$ cat src/rtl/muldiv_unit_pkg.sv
// muldiv_unit shared types: operation encoding (funct3), FSM states
// and small operation-class helpers.
package muldiv_unit_pkg;

  typedef enum logic [2:0] {
    MUL    = 3'd0,
    MULH   = 3'd1,
    MULHSU = 3'd2,
    MULHU  = 3'd3,
    DIV    = 3'd4,
    DIVU   = 3'd5,
    REM    = 3'd6,
    REMU   = 3'd7
  } mdu_op_t;

  typedef enum logic [1:0] {
    IDLE,
    BUSY,
    FIX,
    DONE
  } mdu_state_t;

  function automatic logic is_div(mdu_op_t op);
    return op[2];
  endfunction

  function automatic logic a_signed(mdu_op_t op);
    return op inside {MULH, MULHSU, DIV, REM};
  endfunction

  function automatic logic b_signed(mdu_op_t op);
    return op inside {MULH, DIV, REM};
  endfunction

endpackage

$ cat src/rtl/muldiv_unit_if.sv
// Request/response handshake bundle between the execute stage and
// the multiply/divide unit.
interface muldiv_unit_if #(
  parameter int XLEN = 32
);
  import muldiv_unit_pkg::*;

  logic            i_valid;
  logic            o_ready;
  mdu_op_t         i_op;
  logic [XLEN-1:0] i_a;
  logic [XLEN-1:0] i_b;
  logic            i_flush;
  logic            o_valid;
  logic            i_ready;
  logic [XLEN-1:0] o_result;

  modport master (
    output i_valid, i_op, i_a, i_b, i_flush, i_ready,
    input  o_ready, o_valid, o_result
  );

  modport slave (
    input  i_valid, i_op, i_a, i_b, i_flush, i_ready,
    output o_ready, o_valid, o_result
  );

endinterface

$ cat src/rtl/muldiv_unit_div_step.sv
// One restoring-division step: shift the next dividend bit into the
// partial remainder and subtract the divisor if it fits.
module muldiv_div_step #(
  parameter int XLEN = 32
) (
  input  logic [XLEN-1:0] i_rem,
  input  logic [XLEN-1:0] i_quo,
  input  logic [XLEN-1:0] i_div,
  output logic [XLEN-1:0] o_rem,
  output logic [XLEN-1:0] o_quo
);

  logic [XLEN:0] w_shift;
  logic [XLEN:0] w_diff;

  assign w_shift = {i_rem, i_quo[XLEN-1]};
  assign w_diff  = w_shift - {1'b0, i_div};

  // Top bit of the difference is the borrow: divisor did not fit
  assign o_rem = w_diff[XLEN] ? w_shift[XLEN-1:0] : w_diff[XLEN-1:0];
  assign o_quo = {i_quo[XLEN-2:0], ~w_diff[XLEN]};

endmodule

$ cat src/rtl/muldiv_unit.sv
// Iterative RV32M/RV64M multiply/divide unit (shift-add / restoring).
// Optional MULDIV_FAST_MUL_EN: single-cycle combinational multiplier.
module muldiv_unit
  import muldiv_unit_pkg::*;
#(
  parameter int XLEN = 32
) (
  input logic          i_clk,
  input logic          i_rst_n,
  muldiv_unit_if.slave bus
);

  localparam int CNT_W = $clog2(XLEN + 1);
  localparam logic [XLEN-1:0] MIN_NEG = {1'b1, {(XLEN-1){1'b0}}};

  mdu_state_t        r_state, w_next;
  mdu_op_t           r_op;
  logic [2*XLEN-1:0] r_acc;
  logic [XLEN-1:0]   r_opnd;
  logic [XLEN-1:0]   r_result;
  logic [CNT_W-1:0]  r_cnt;
  logic              r_sa, r_sb;

  logic              w_accept, w_sa, w_sb;
  logic              w_dz, w_ovf, w_special, w_fast;
  logic [XLEN-1:0]   w_ma, w_mb, w_spec_res, w_fast_res;
  logic [XLEN:0]     w_msum;
  logic [2*XLEN-1:0] w_mstep, w_prod;
  logic [XLEN-1:0]   w_drem, w_dquo, w_dsel, w_fixres;
  logic              w_neg;

  assign w_accept = (r_state == IDLE) && bus.i_valid && !bus.i_flush;
  assign w_sa = a_signed(bus.i_op) & bus.i_a[XLEN-1];
  assign w_sb = b_signed(bus.i_op) & bus.i_b[XLEN-1];
  assign w_ma = w_sa ? -bus.i_a : bus.i_a;
  assign w_mb = w_sb ? -bus.i_b : bus.i_b;

  assign w_dz  = is_div(bus.i_op) && (bus.i_b == '0);
  assign w_ovf = (bus.i_op == DIV || bus.i_op == REM)
              && (bus.i_a == MIN_NEG) && (bus.i_b == '1);
  assign w_special = w_dz || w_ovf;

  // op[1] separates REM/REMU from DIV/DIVU
  always_comb begin
    w_spec_res = '0;
    unique case (1'b1)
      w_dz:    w_spec_res = bus.i_op[1] ? bus.i_a : '1;
      w_ovf:   w_spec_res = bus.i_op[1] ? '0 : bus.i_a;
      default: w_spec_res = '0;
    endcase
  end

`ifdef MULDIV_FAST_MUL_EN
  logic signed [2*XLEN-1:0] w_fa, w_fb, w_fp;
  assign w_fa = {{XLEN{w_sa}}, bus.i_a};
  assign w_fb = {{XLEN{w_sb}}, bus.i_b};
  assign w_fp = w_fa * w_fb;
  assign w_fast = !is_div(bus.i_op);
  assign w_fast_res = (bus.i_op == MUL) ? w_fp[XLEN-1:0]
                                        : w_fp[2*XLEN-1:XLEN];
`else
  assign w_fast     = 1'b0;
  assign w_fast_res = '0;
`endif

  assign w_msum = {1'b0, r_acc[2*XLEN-1:XLEN]}
                + (r_acc[0] ? {1'b0, r_opnd} : '0);
  assign w_mstep = {w_msum, r_acc[XLEN-1:1]};

  muldiv_div_step #(.XLEN(XLEN)) u_div_step (
    .i_rem (r_acc[2*XLEN-1:XLEN]),
    .i_quo (r_acc[XLEN-1:0]),
    .i_div (r_opnd),
    .o_rem (w_drem),
    .o_quo (w_dquo)
  );

  assign w_neg  = (r_op == REM) ? r_sa : (r_sa ^ r_sb);
  assign w_dsel = r_op[1] ? r_acc[2*XLEN-1:XLEN] : r_acc[XLEN-1:0];
  assign w_prod = w_neg ? -r_acc : r_acc;

  always_comb begin
    w_fixres = '0;
    if (is_div(r_op))
      w_fixres = w_neg ? -w_dsel : w_dsel;
    else if (r_op == MUL)
      w_fixres = w_prod[XLEN-1:0];
    else
      w_fixres = w_prod[2*XLEN-1:XLEN];
  end

  always_ff @(posedge i_clk or negedge i_rst_n) begin
    if (!i_rst_n) r_state <= IDLE;
    else          r_state <= w_next;
  end

  always_comb begin
    w_next = r_state;
    unique case (r_state)
      IDLE: if (bus.i_valid)
              w_next = (w_special || w_fast) ? DONE : BUSY;
      BUSY: if (r_cnt == CNT_W'(1)) w_next = FIX;
      FIX:  w_next = DONE;
      DONE: if (bus.i_ready) w_next = IDLE;
      default: w_next = IDLE;
    endcase
    if (bus.i_flush) w_next = IDLE;
  end

  always_ff @(posedge i_clk or negedge i_rst_n) begin
    if (!i_rst_n) begin
      r_op     <= MUL;
      r_acc    <= '0;
      r_opnd   <= '0;
      r_result <= '0;
      r_cnt    <= '0;
      r_sa     <= 1'b0;
      r_sb     <= 1'b0;
    end else begin
      unique case (r_state)
        IDLE: if (w_accept) begin
          r_op  <= bus.i_op;
          r_sa  <= w_sa;
          r_sb  <= w_sb;
          r_cnt <= CNT_W'(XLEN);
          // Multiplier in the low half, dividend in the quotient half
          r_acc  <= {{XLEN{1'b0}}, is_div(bus.i_op) ? w_ma : w_mb};
          r_opnd <= is_div(bus.i_op) ? w_mb : w_ma;
          if (w_special)   r_result <= w_spec_res;
          else if (w_fast) r_result <= w_fast_res;
        end
        BUSY: begin
          r_cnt <= r_cnt - CNT_W'(1);
          r_acc <= is_div(r_op) ? {w_drem, w_dquo} : w_mstep;
        end
        FIX:  r_result <= w_fixres;
        default: ;
      endcase
    end
  end

  assign bus.o_ready  = (r_state == IDLE);
  assign bus.o_valid  = (r_state == DONE);
  assign bus.o_result = r_result;

endmodule

$ cat src/flat_wrapper.sv
// flat-port wrapper written by rule: the top's interface ports become plain ports
module muldiv_unit_flat import muldiv_unit_pkg::*;
#(
  parameter int XLEN = 32
)
  (i_clk, i_rst_n, bus_i_valid, bus_i_op, bus_i_a, bus_i_b, bus_i_flush, bus_i_ready, bus_o_ready, bus_o_valid, bus_o_result);
  muldiv_unit_if #(.XLEN(XLEN)) bus_i ();
  input logic i_clk;
  input logic i_rst_n;
  input wire logic [$bits(bus_i.i_valid)-1:0] bus_i_valid;
  input wire logic [$bits(bus_i.i_op)-1:0] bus_i_op;
  input wire logic [$bits(bus_i.i_a)-1:0] bus_i_a;
  input wire logic [$bits(bus_i.i_b)-1:0] bus_i_b;
  input wire logic [$bits(bus_i.i_flush)-1:0] bus_i_flush;
  input wire logic [$bits(bus_i.i_ready)-1:0] bus_i_ready;
  output wire logic [$bits(bus_i.o_ready)-1:0] bus_o_ready;
  output wire logic [$bits(bus_i.o_valid)-1:0] bus_o_valid;
  output wire logic [$bits(bus_i.o_result)-1:0] bus_o_result;
  assign bus_i.i_valid = bus_i_valid;
  assign bus_i.i_op = bus_i_op;
  assign bus_i.i_a = bus_i_a;
  assign bus_i.i_b = bus_i_b;
  assign bus_i.i_flush = bus_i_flush;
  assign bus_i.i_ready = bus_i_ready;
  assign bus_o_ready = bus_i.o_ready;
  assign bus_o_valid = bus_i.o_valid;
  assign bus_o_result = bus_i.o_result;
  muldiv_unit #(.XLEN(XLEN)) u_core (.i_clk(i_clk), .i_rst_n(i_rst_n), .bus(bus_i));
endmodule
$ cat config.mk
export PLATFORM = asap7
export DESIGN_NAME = muldiv_unit_flat
export DESIGN_NICKNAME = d
export VERILOG_FILES = /design/src/rtl/muldiv_unit_pkg.sv /design/src/rtl/muldiv_unit_if.sv /design/src/rtl/muldiv_unit_div_step.sv /design/src/rtl/muldiv_unit.sv /design/src/flat_wrapper.sv
export SDC_FILE = /design/constraint.sdc
export NUM_CORES = 1
export LEC_CHECK = 0
export BUFFER_PORTS_ARGS = -buffer_cell BUFx2_ASAP7_75t_R
export CAP_MARGIN = 20
export CORE_MARGIN = 0.5
export CORE_UTILIZATION = 41
export CORNER = TC
export CTS_CLUSTER_DIAMETER = 5
export DETAILED_ROUTE_END_ITERATION = 10
export HOLD_SLACK_MARGIN = 8.0
export PLACE_DENSITY = 0.6
export SYNTH_ARGS = -nofsm -noshare
export SYNTH_HDL_FRONTEND = slang
export SYNTH_SLANG_ARGS = --single-unit
$ cat constraint.sdc
# times in ps, capacitances in fF
create_clock -name i_clk -period 875 [get_ports i_clk]
set_clock_uncertainty 15 [all_clocks]
set_input_delay 131.25 -clock i_clk [delete_from_list [all_inputs] [get_ports i_clk]]
set_output_delay 131.25 -clock i_clk [all_outputs]
set_load 10 [all_outputs]
==> results of run 1 <==
synthesized netlist by cell type (all sizes together), types with 7 or more instances:
library cell	count
OA211	109
AND3	93
AO222	10
OA22	10
BUF	208
AND5	19
OR2	63
AO22	12
AND4	56
AO32	32
OR4	38
NOR2	86
AOI211	7
AND2	179
OR3	114
OA31	21
OR5	19
XOR2	43
OA21	116
NAND2	98
INV	166
DFFASRHQN	141
AOI21	41
XNOR2	243
AO21	316
OAI21	37
OAI22	11
MAJ	37
AO221	45
worst max path at each step:
stage,to,slack [ps]
finish,u_core.r_acc[44],207
global route,u_core.r_acc[44],196
floorplan,u_core.r_acc[61],254
CTS,u_core.r_acc[44],213
detailed placement,u_core.bus.o_result[22],199
global placement,u_core.bus.o_result[22],202
power groups by stage:
stage	logic (mW)	clock network (mW)	registers (mW)
after CTS	2.37	0.243	0.519
after global routing	2.47	0.249	0.533
after detailed placement	2.37	0	0.523
after floorplan	2.25	0	0.365
after global placement	2.36	0	0.520
final	2.40	0.242	0.525
stage by stage:
stage	setup WS, ps	cell area (um^2)	utilization [%]	hold slack (ps)
final	207	303	43.3	42.6
after global placement	202	296	42.3	42.4
after detailed placement	199	296	42.3	42.7
after global routing	196	303	43.3	43.7
after CTS	213	303	43.3	42.4
after floorplan	254	294	-	39.8
logic make-up after synthesis:
kind of cell	share of synthesized area, %
fa+ha+maj	1.83
buf+inv	7.95
other cells	0.0152
flops	18.6
xor+xnor	16.0
simple gates	24.7
compound gates	31.0
flip-flops by register name, summed over array words and instances, names as in the netlist:
name	flops
u_core.r_op	3
u_core.r_opnd	32
u_core.r_sa	1
u_core.r_acc	64
u_core.bus.o_result	32
u_core.r_cnt	6
u_core.r_sb	1
u_core.r_state	2
area by class of cell:
cell class                      count  share of cell area, %
Clock buffer                       19                   1.84
Sequential cell                   141                   17.6
Timing Repair Buffer              134                   3.47
Clock inverter                     12                  0.361
Inverter                          166                   2.41
Tap cell                          246                   2.37
Multi-Input combinational cell   1893                   69.9
Tie cell                          141                   2.04
worst max-delay path: stages, from the launching register on:
cell and delay (ps):
DFFASRHQNx1 101, INVx1 52, OA211x2 55, AO221x1 31, OA21x2 24, AO221x1 41, AOI211x1 24, AO221x1 121
BUFx3 61, OA31x2 33, XNOR2x2 35, AO222x2 41
routing by layer:
layer | GRT usage (%) | vias to the layer above | wire length [um]
M7 | 0.183 | - | 15
M6 | 0.0166 | 6 | 9
M5 | 3.25 | 13 | 252
M4 | 4.58 | 225 | 1160
M3 | 28.4 | 2061 | 4500
M2 | 32.9 | 13903 | 3270
M1 | - | 8635 | -
==> flow_summary.json, run 1 <==
{
  "outcome": "completed",
  "cts_made_buffers": 17,
  "path_class": "flip-flop to flip-flop",
  "crit_fanout": 21,
  "diodes": 0,
  "grt_use_total_pct": 14.2,
  "layout_commonest_cell": "AO21x1",
  "ys_seq_area_share_pct": 18.6,
  "die_h_um": 27.5,
  "htree_levels": 4,
  "io_pins": 106,
  "synth.distinct_cells": 50,
  "wl_per_cell_um": 3.34,
  "grt_setup_unrepaired": "no",
  "power.switching_mw": 1.46,
  "cts_buffer_depth": 2,
  "cp-startpoint": "u_core.r_acc[56]",
  "worst_hold_startpoint": "u_core.bus.o_result[24]",
  "pwr-share-clk_pct": 7.6,
  "r2r_setup_slack_ps": 207,
  "seq_area_um2": 53.5,
  "grt_pass1_vias": 21361,
  "maxSlewViolCount": 0,
  "r2r_cells": 11,
  "async_flop_share_pct": 100,
  "post-route-min-period_ps": 668,
  "insertion_delay_ps": 89,
  "start_kind": "flip-flop",
  "min_path_type": "flip-flop to flip-flop",
  "whs_path_depth": 1,
  "p_per_area_nw_per_um2": 10500,
  "crit_required_ps": 934,
  "overflow": 0,
  "timing.rr.end": "u_core.r_acc[44]",
  "drc_errors": 0,
  "rows": 98,
  "drtAntennaViolNets": 0,
  "routed_wl_um": 9200,
  "post-route-period-util_pct": 76.4,
  "avgSynthCellArea_um2": 0.120,
  "tightest_slew_ps": 287,
  "core-area_um2": 700,
  "tns_ps": 0,
  "power_frac_comb_pct": 75.8,
  "sw_frac_of_total_pct": 46.0,
  "cts_root_buffer": "BUFx8",
  "min_to": "u_core.bus.o_result[24]",
  "cts_tree": "built",
  "avgViaCountPerCell": 9.03,
  "pwr-share-seq_pct": 16.6,
  "crit_path_end_kind": "flip-flop",
  "drtPass1Iterations": 4,
  "multi_input_area_um2": 212,
  "synth_top_flop_cell": "DFFASRHQNx1",
  "dpl.cell_count": 2721,
  "setup_viol": 0,
  "grt_pass1_wl_um": 13200,
  "layout.cells.non_filler": 2752,
  "grt_max_degree": 108,
  "syn_inst": 2409,
  "area_delta_synth_final_pct": 5.16,
  "dp_hpwl_um": 6960,
  "p_leak_nw": 232,
  "cts.sinks": 141,
  "ctsHoldBuffers": 0,
  "nets": 2568,
  "portBuffers": 105,
  "fp.dieArea_um2": 756,
  "reg2reg_from": "u_core.r_acc[56]",
  "yosys.area.top_type": "DFFASRHQNx1",
  "drtIter0Drc": 649,
  "die_w_um": 27.5,
  "gp_congestion": 0.664,
  "start_util_pct": 41.1,
  "yosys.area.top_type_share_pct": 18.6,
  "drive_gt1_share_pct": 40.7,
  "final_cell_mix": "AO21x1 (315), XNOR2x2 (237), AND2x2 (176)",
  "synth_top_cells_by_area": "DFFASRHQNx1 (19%), XNOR2x2 (13%), AO21x1 (9.6%), AND2x2 (5.3%), BUFx2 (4.7%)",
  "clock.fmax_mhz": 1500,
  "postCtsSetupRepairBufs": 0,
  "worstPathArrival_ps": 727,
  "finalPower_mw": 3.17,
  "yosys_warnings": 1,
  "max-vdd-ir-drop_v": 0.00352,
  "hold_viol": 0,
  "intPower_mw": 1.71,
  "syn_area_um2": 288,
  "fill_cells": 3645,
  "vias": 24843,
  "postCtsResizedCells": 0,
  "drv_cap": 0,
  "max_slew_margin_pct": 10.2,
  "ys_ff_latch": 141,
  "path_clk_slew_ps": 14
}
Note: power is estimated with default switching activity, not from simulation.
==> inputs of run 2 (changes only) <==
Settings changed: ABC_AREA from default to 1.
Clock period 875 ps to 620 ps, I/O delays scaled along.
==> flow_summary.json, run 2 <==
{
  "gp_congestion": 0.660,
  "htree_levels": 4,
  "overflow": 0,
  "syn_area_um2": 313,
  "layout_commonest_cell": "NAND2x1",
  "ys_ff_latch": 141,
  "start_util_pct": 41.3,
  "routed_wl_um": 9930,
  "timing.rr.end": "u_core.r_acc[36]",
  "grt_max_degree": 101,
  "fp.dieArea_um2": 819,
  "cts_tree": "built",
  "yosysMostFrequentCell": "NAND2x1",
  "core-area_um2": 758,
  "grt_pass1_wl_um": 14200,
  "power_frac_comb_pct": 79.6,
  "io_pins": 106,
  "drtPass1Iterations": 4,
  "busiest_layer": "M2",
  "postCtsSetupRepairBufs": 0,
  "placed_cell_area_um2": 325,
  "reg2reg_from": "u_core.r_opnd[0]",
  "drive_gt1_share_pct": 21.5,
  "portBuffers": 105,
  "gr-usage-m2_pct": 32.7,
  "p_per_area_nw_per_um2": 15100,
  "setup_viol": 0,
  "synth_xor_area_share_pct": 8.38,
  "ctsHoldBuffers": 0,
  "crit_buf_inv": 4,
  "largest_register_ff_count": 64,
  "wl_per_cell_um": 3.02,
  "synth_top_flop_cell": "DFFASRHQNx1",
  "fin_area_um2": 335,
  "hold_viol": 0,
  "grt_pass1_vias": 22989,
  "diodes": 0,
  "cts_buffer_depth": 2,
  "ys_seq_area_share_pct": 17.1,
  "cts.sinks": 141,
  "r2r_cells": 16,
  "avgViaCountPerCell": 8.02,
  "cp_top_family": "simple AND/OR/NAND/NOR gates",
  "path_clk_slew_ps": 16,
  "tns_ps": 0,
  "intPower_mw": 2.22,
  "syn_inst": 2862,
  "p_leak_nw": 243,
  "cp-startpoint": "u_core.r_opnd[0]",
  "layout.cells.non_filler": 3287,
  "power.switching_mw": 2.84,
  "crit_fanout": 12,
  "grt_setup_unrepaired": "no",
  "path_cells": "INVx1 -> NAND2x1 -> INVx1 -> FAx1 -> NAND2x1 -> AOI21x1 -> NAND2x1 -> AOI21x1 -> OAI21x1 -> INVx2 -> OAI21x1 -> NAND2x2 -> INVx1 -> AND3x1 -> OAI21x1 -> NAND2x1",
  "max_slew_margin_pct": 9.50,
  "sw_frac_of_total_pct": 56.2,
  "async_flop_share_pct": 100,
  "avgSynthCellArea_um2": 0.109,
  "pwr-share-clk_pct": 7.4,
  "vias": 26359,
  "drtIter0Drc": 559,
  "cts_made_buffers": 17,
  "grt_use_total_pct": 14.4,
  "postCtsResizedCells": 0,
  "yosys_warnings": 1,
  "cpMostUsedCell": "NAND2x1",
  "worstPathArrival_ps": 555,
  "fin_ws_ps": 118,
  "wl_m2_um": 3580,
  "start_kind": "flip-flop",
  "regMostFlops": "u_core.r_acc",
  "pwr-share-seq_pct": 12.9,
  "fill_cells": 3951,
  "dp_slack_ps": 115,
  "slowest_stage": "DFFASRHQNx1",
  "drc_errors": 0,
  "outcome": "completed",
  "drtAntennaViolNets": 0,
  "crit_path_end_kind": "flip-flop",
  "r2r_setup_slack_ps": 118,
  "dr_wl_m3_um": 4930,
  "max-vdd-ir-drop_v": 0.00521,
  "dr_wl_m4_um": 1160,
  "yosys.area.top_type_share_pct": 17.1,
  "crit_required_ps": 673,
  "synth.distinct_cells": 45,
  "yosys.area.top_type": "DFFASRHQNx1",
  "post-route-period-util_pct": 80.9,
  "cts_root_buffer": "BUFx8",
  "synth_simple_gate_area_share_pct": 31.3,
  "final_util_pct": 44.2,
  "post-route-min-period_ps": 502,
  "dp_hpwl_um": 8200,
  "min_path_type": "primary input to async pin",
  "die_h_um": 28.6,
  "gr-usage-m3_pct": 29.6,
  "maxSlewViolCount": 0,
  "drv_cap": 0,
  "synth_comb_area_leader": "compound AO/OA/AOI/OAI gates",
  "insertion_delay_ps": 93,
  "area_delta_synth_final_pct": 7.11,
  "crit_path_max_incr_delay_ps": 75,
  "m4_usage_pct": 4.73,
  "rows": 102,
  "nets": 3092,
  "clock.fmax_mhz": 1990,
  "die_w_um": 28.6,
  "synth_top_cells_by_area": "DFFASRHQNx1 (17%), OAI21x1 (11%), NAND2x1 (10%), NOR2x1 (8.2%), AO21x1 (7.6%)",
  "dpl.cell_count": 3255,
  "tightest_slew_ps": 290,
  "synth_common_cells": "NAND2x1 (374), INVx1 (373), NOR2x1 (295)",
  "path_class": "flip-flop to flip-flop",
  "final_cell_mix": "NAND2x1 (374), INVx1 (371), NOR2x1 (295)",
  "synth_fa_ha_area_share_pct": 0.466,
  "synth-compound-area-share_pct": 33.3
}
-- run 2: routing by layer --
metal / up-vias / share of wire [%]
M6: 0 / 0.010
M1: 9576 / -
M4: 196 / 12
M5: 2 / 2.6
M3: 1850 / 50
M2: 14735 / 36
M7: - / 0
-- run 2: worst reg2reg max path, stage delays in order (launching register included) --
cell         delay, ps
DFFASRHQNx1         75
INVx1               20
NAND2x1             16
INVx1               15
FAx1                27
NAND2x1             26
AOI21x1             21
NAND2x1             24
AOI21x1             21
OAI21x1             32
INVx2               13
OAI21x1             23
NAND2x2             14
INVx1               63
AND3x1              50
OAI21x1             12
NAND2x1             16
-- run 2: cells by family (layout without fill, tap and decap cells) --
kind of cell | Yosys count | after routing
and+or+nand+nor | 1059 | 1059
AOI/OAI and AO/OA | 961 | 961
buffers and inverters | 527 | 556
xor gates and xnor gates | 163 | 163
DFF | 141 | 141
adders and majority gates | 10 | 10
other | 1 | 141
-- run 2: stage by stage --
| stage | power [mW] | hold slack (ps) |
|---|---|---|
| after floorplan | 4.12 | 39.7 |
| after global placement | 4.59 | 42.5 |
| after detailed placement | 4.61 | 41.7 |
| after CTS | 5.00 | 9.36 |
| after global routing | 5.20 | 10.6 |
| final | 5.06 | 11.4 |
-- run 2: cell type report --
class	count	area, um^2	area share (%)
Tie cell	141	6.17	1.84
Tap cell	256	7.46	2.23
Clock inverter	15	4.40	1.31
Timing Repair Buffer	144	11.7	3.48
Clock buffer	17	5.31	1.58
Sequential cell	141	53.5	15.9
Multi-Input combinational cell	2193	230	68.6
Inverter	380	16.8	5.00
-- run 2: how the worst max path moves through the flow --
stage / endpoint / slack [ps] / depth (start not counted)
final: u_core.r_acc[36] / 118 / 16
after global routing: u_core.r_acc[49] / 98 / 17
after CTS: u_core.r_acc[49] / 121 / 17
after detailed placement: u_core.bus.o_result[30] / 115 / 14
after global placement: u_core.bus.o_result[24] / 116 / 13
after floorplan: u_core.r_acc[57] / 173 / 14
-- run 2: power groups by stage --
stage / clock network (mW) / registers (mW) / logic [mW]
6_report: 0.377 / 0.653 / 4.03
5_1_grt: 0.388 / 0.659 / 4.15
4_1_cts: 0.377 / 0.645 / 3.97
3_5_place_dp: 0 / 0.651 / 3.96
3_3_place_gp: 0 / 0.649 / 3.95
2_1_floorplan: 0 / 0.521 / 3.60
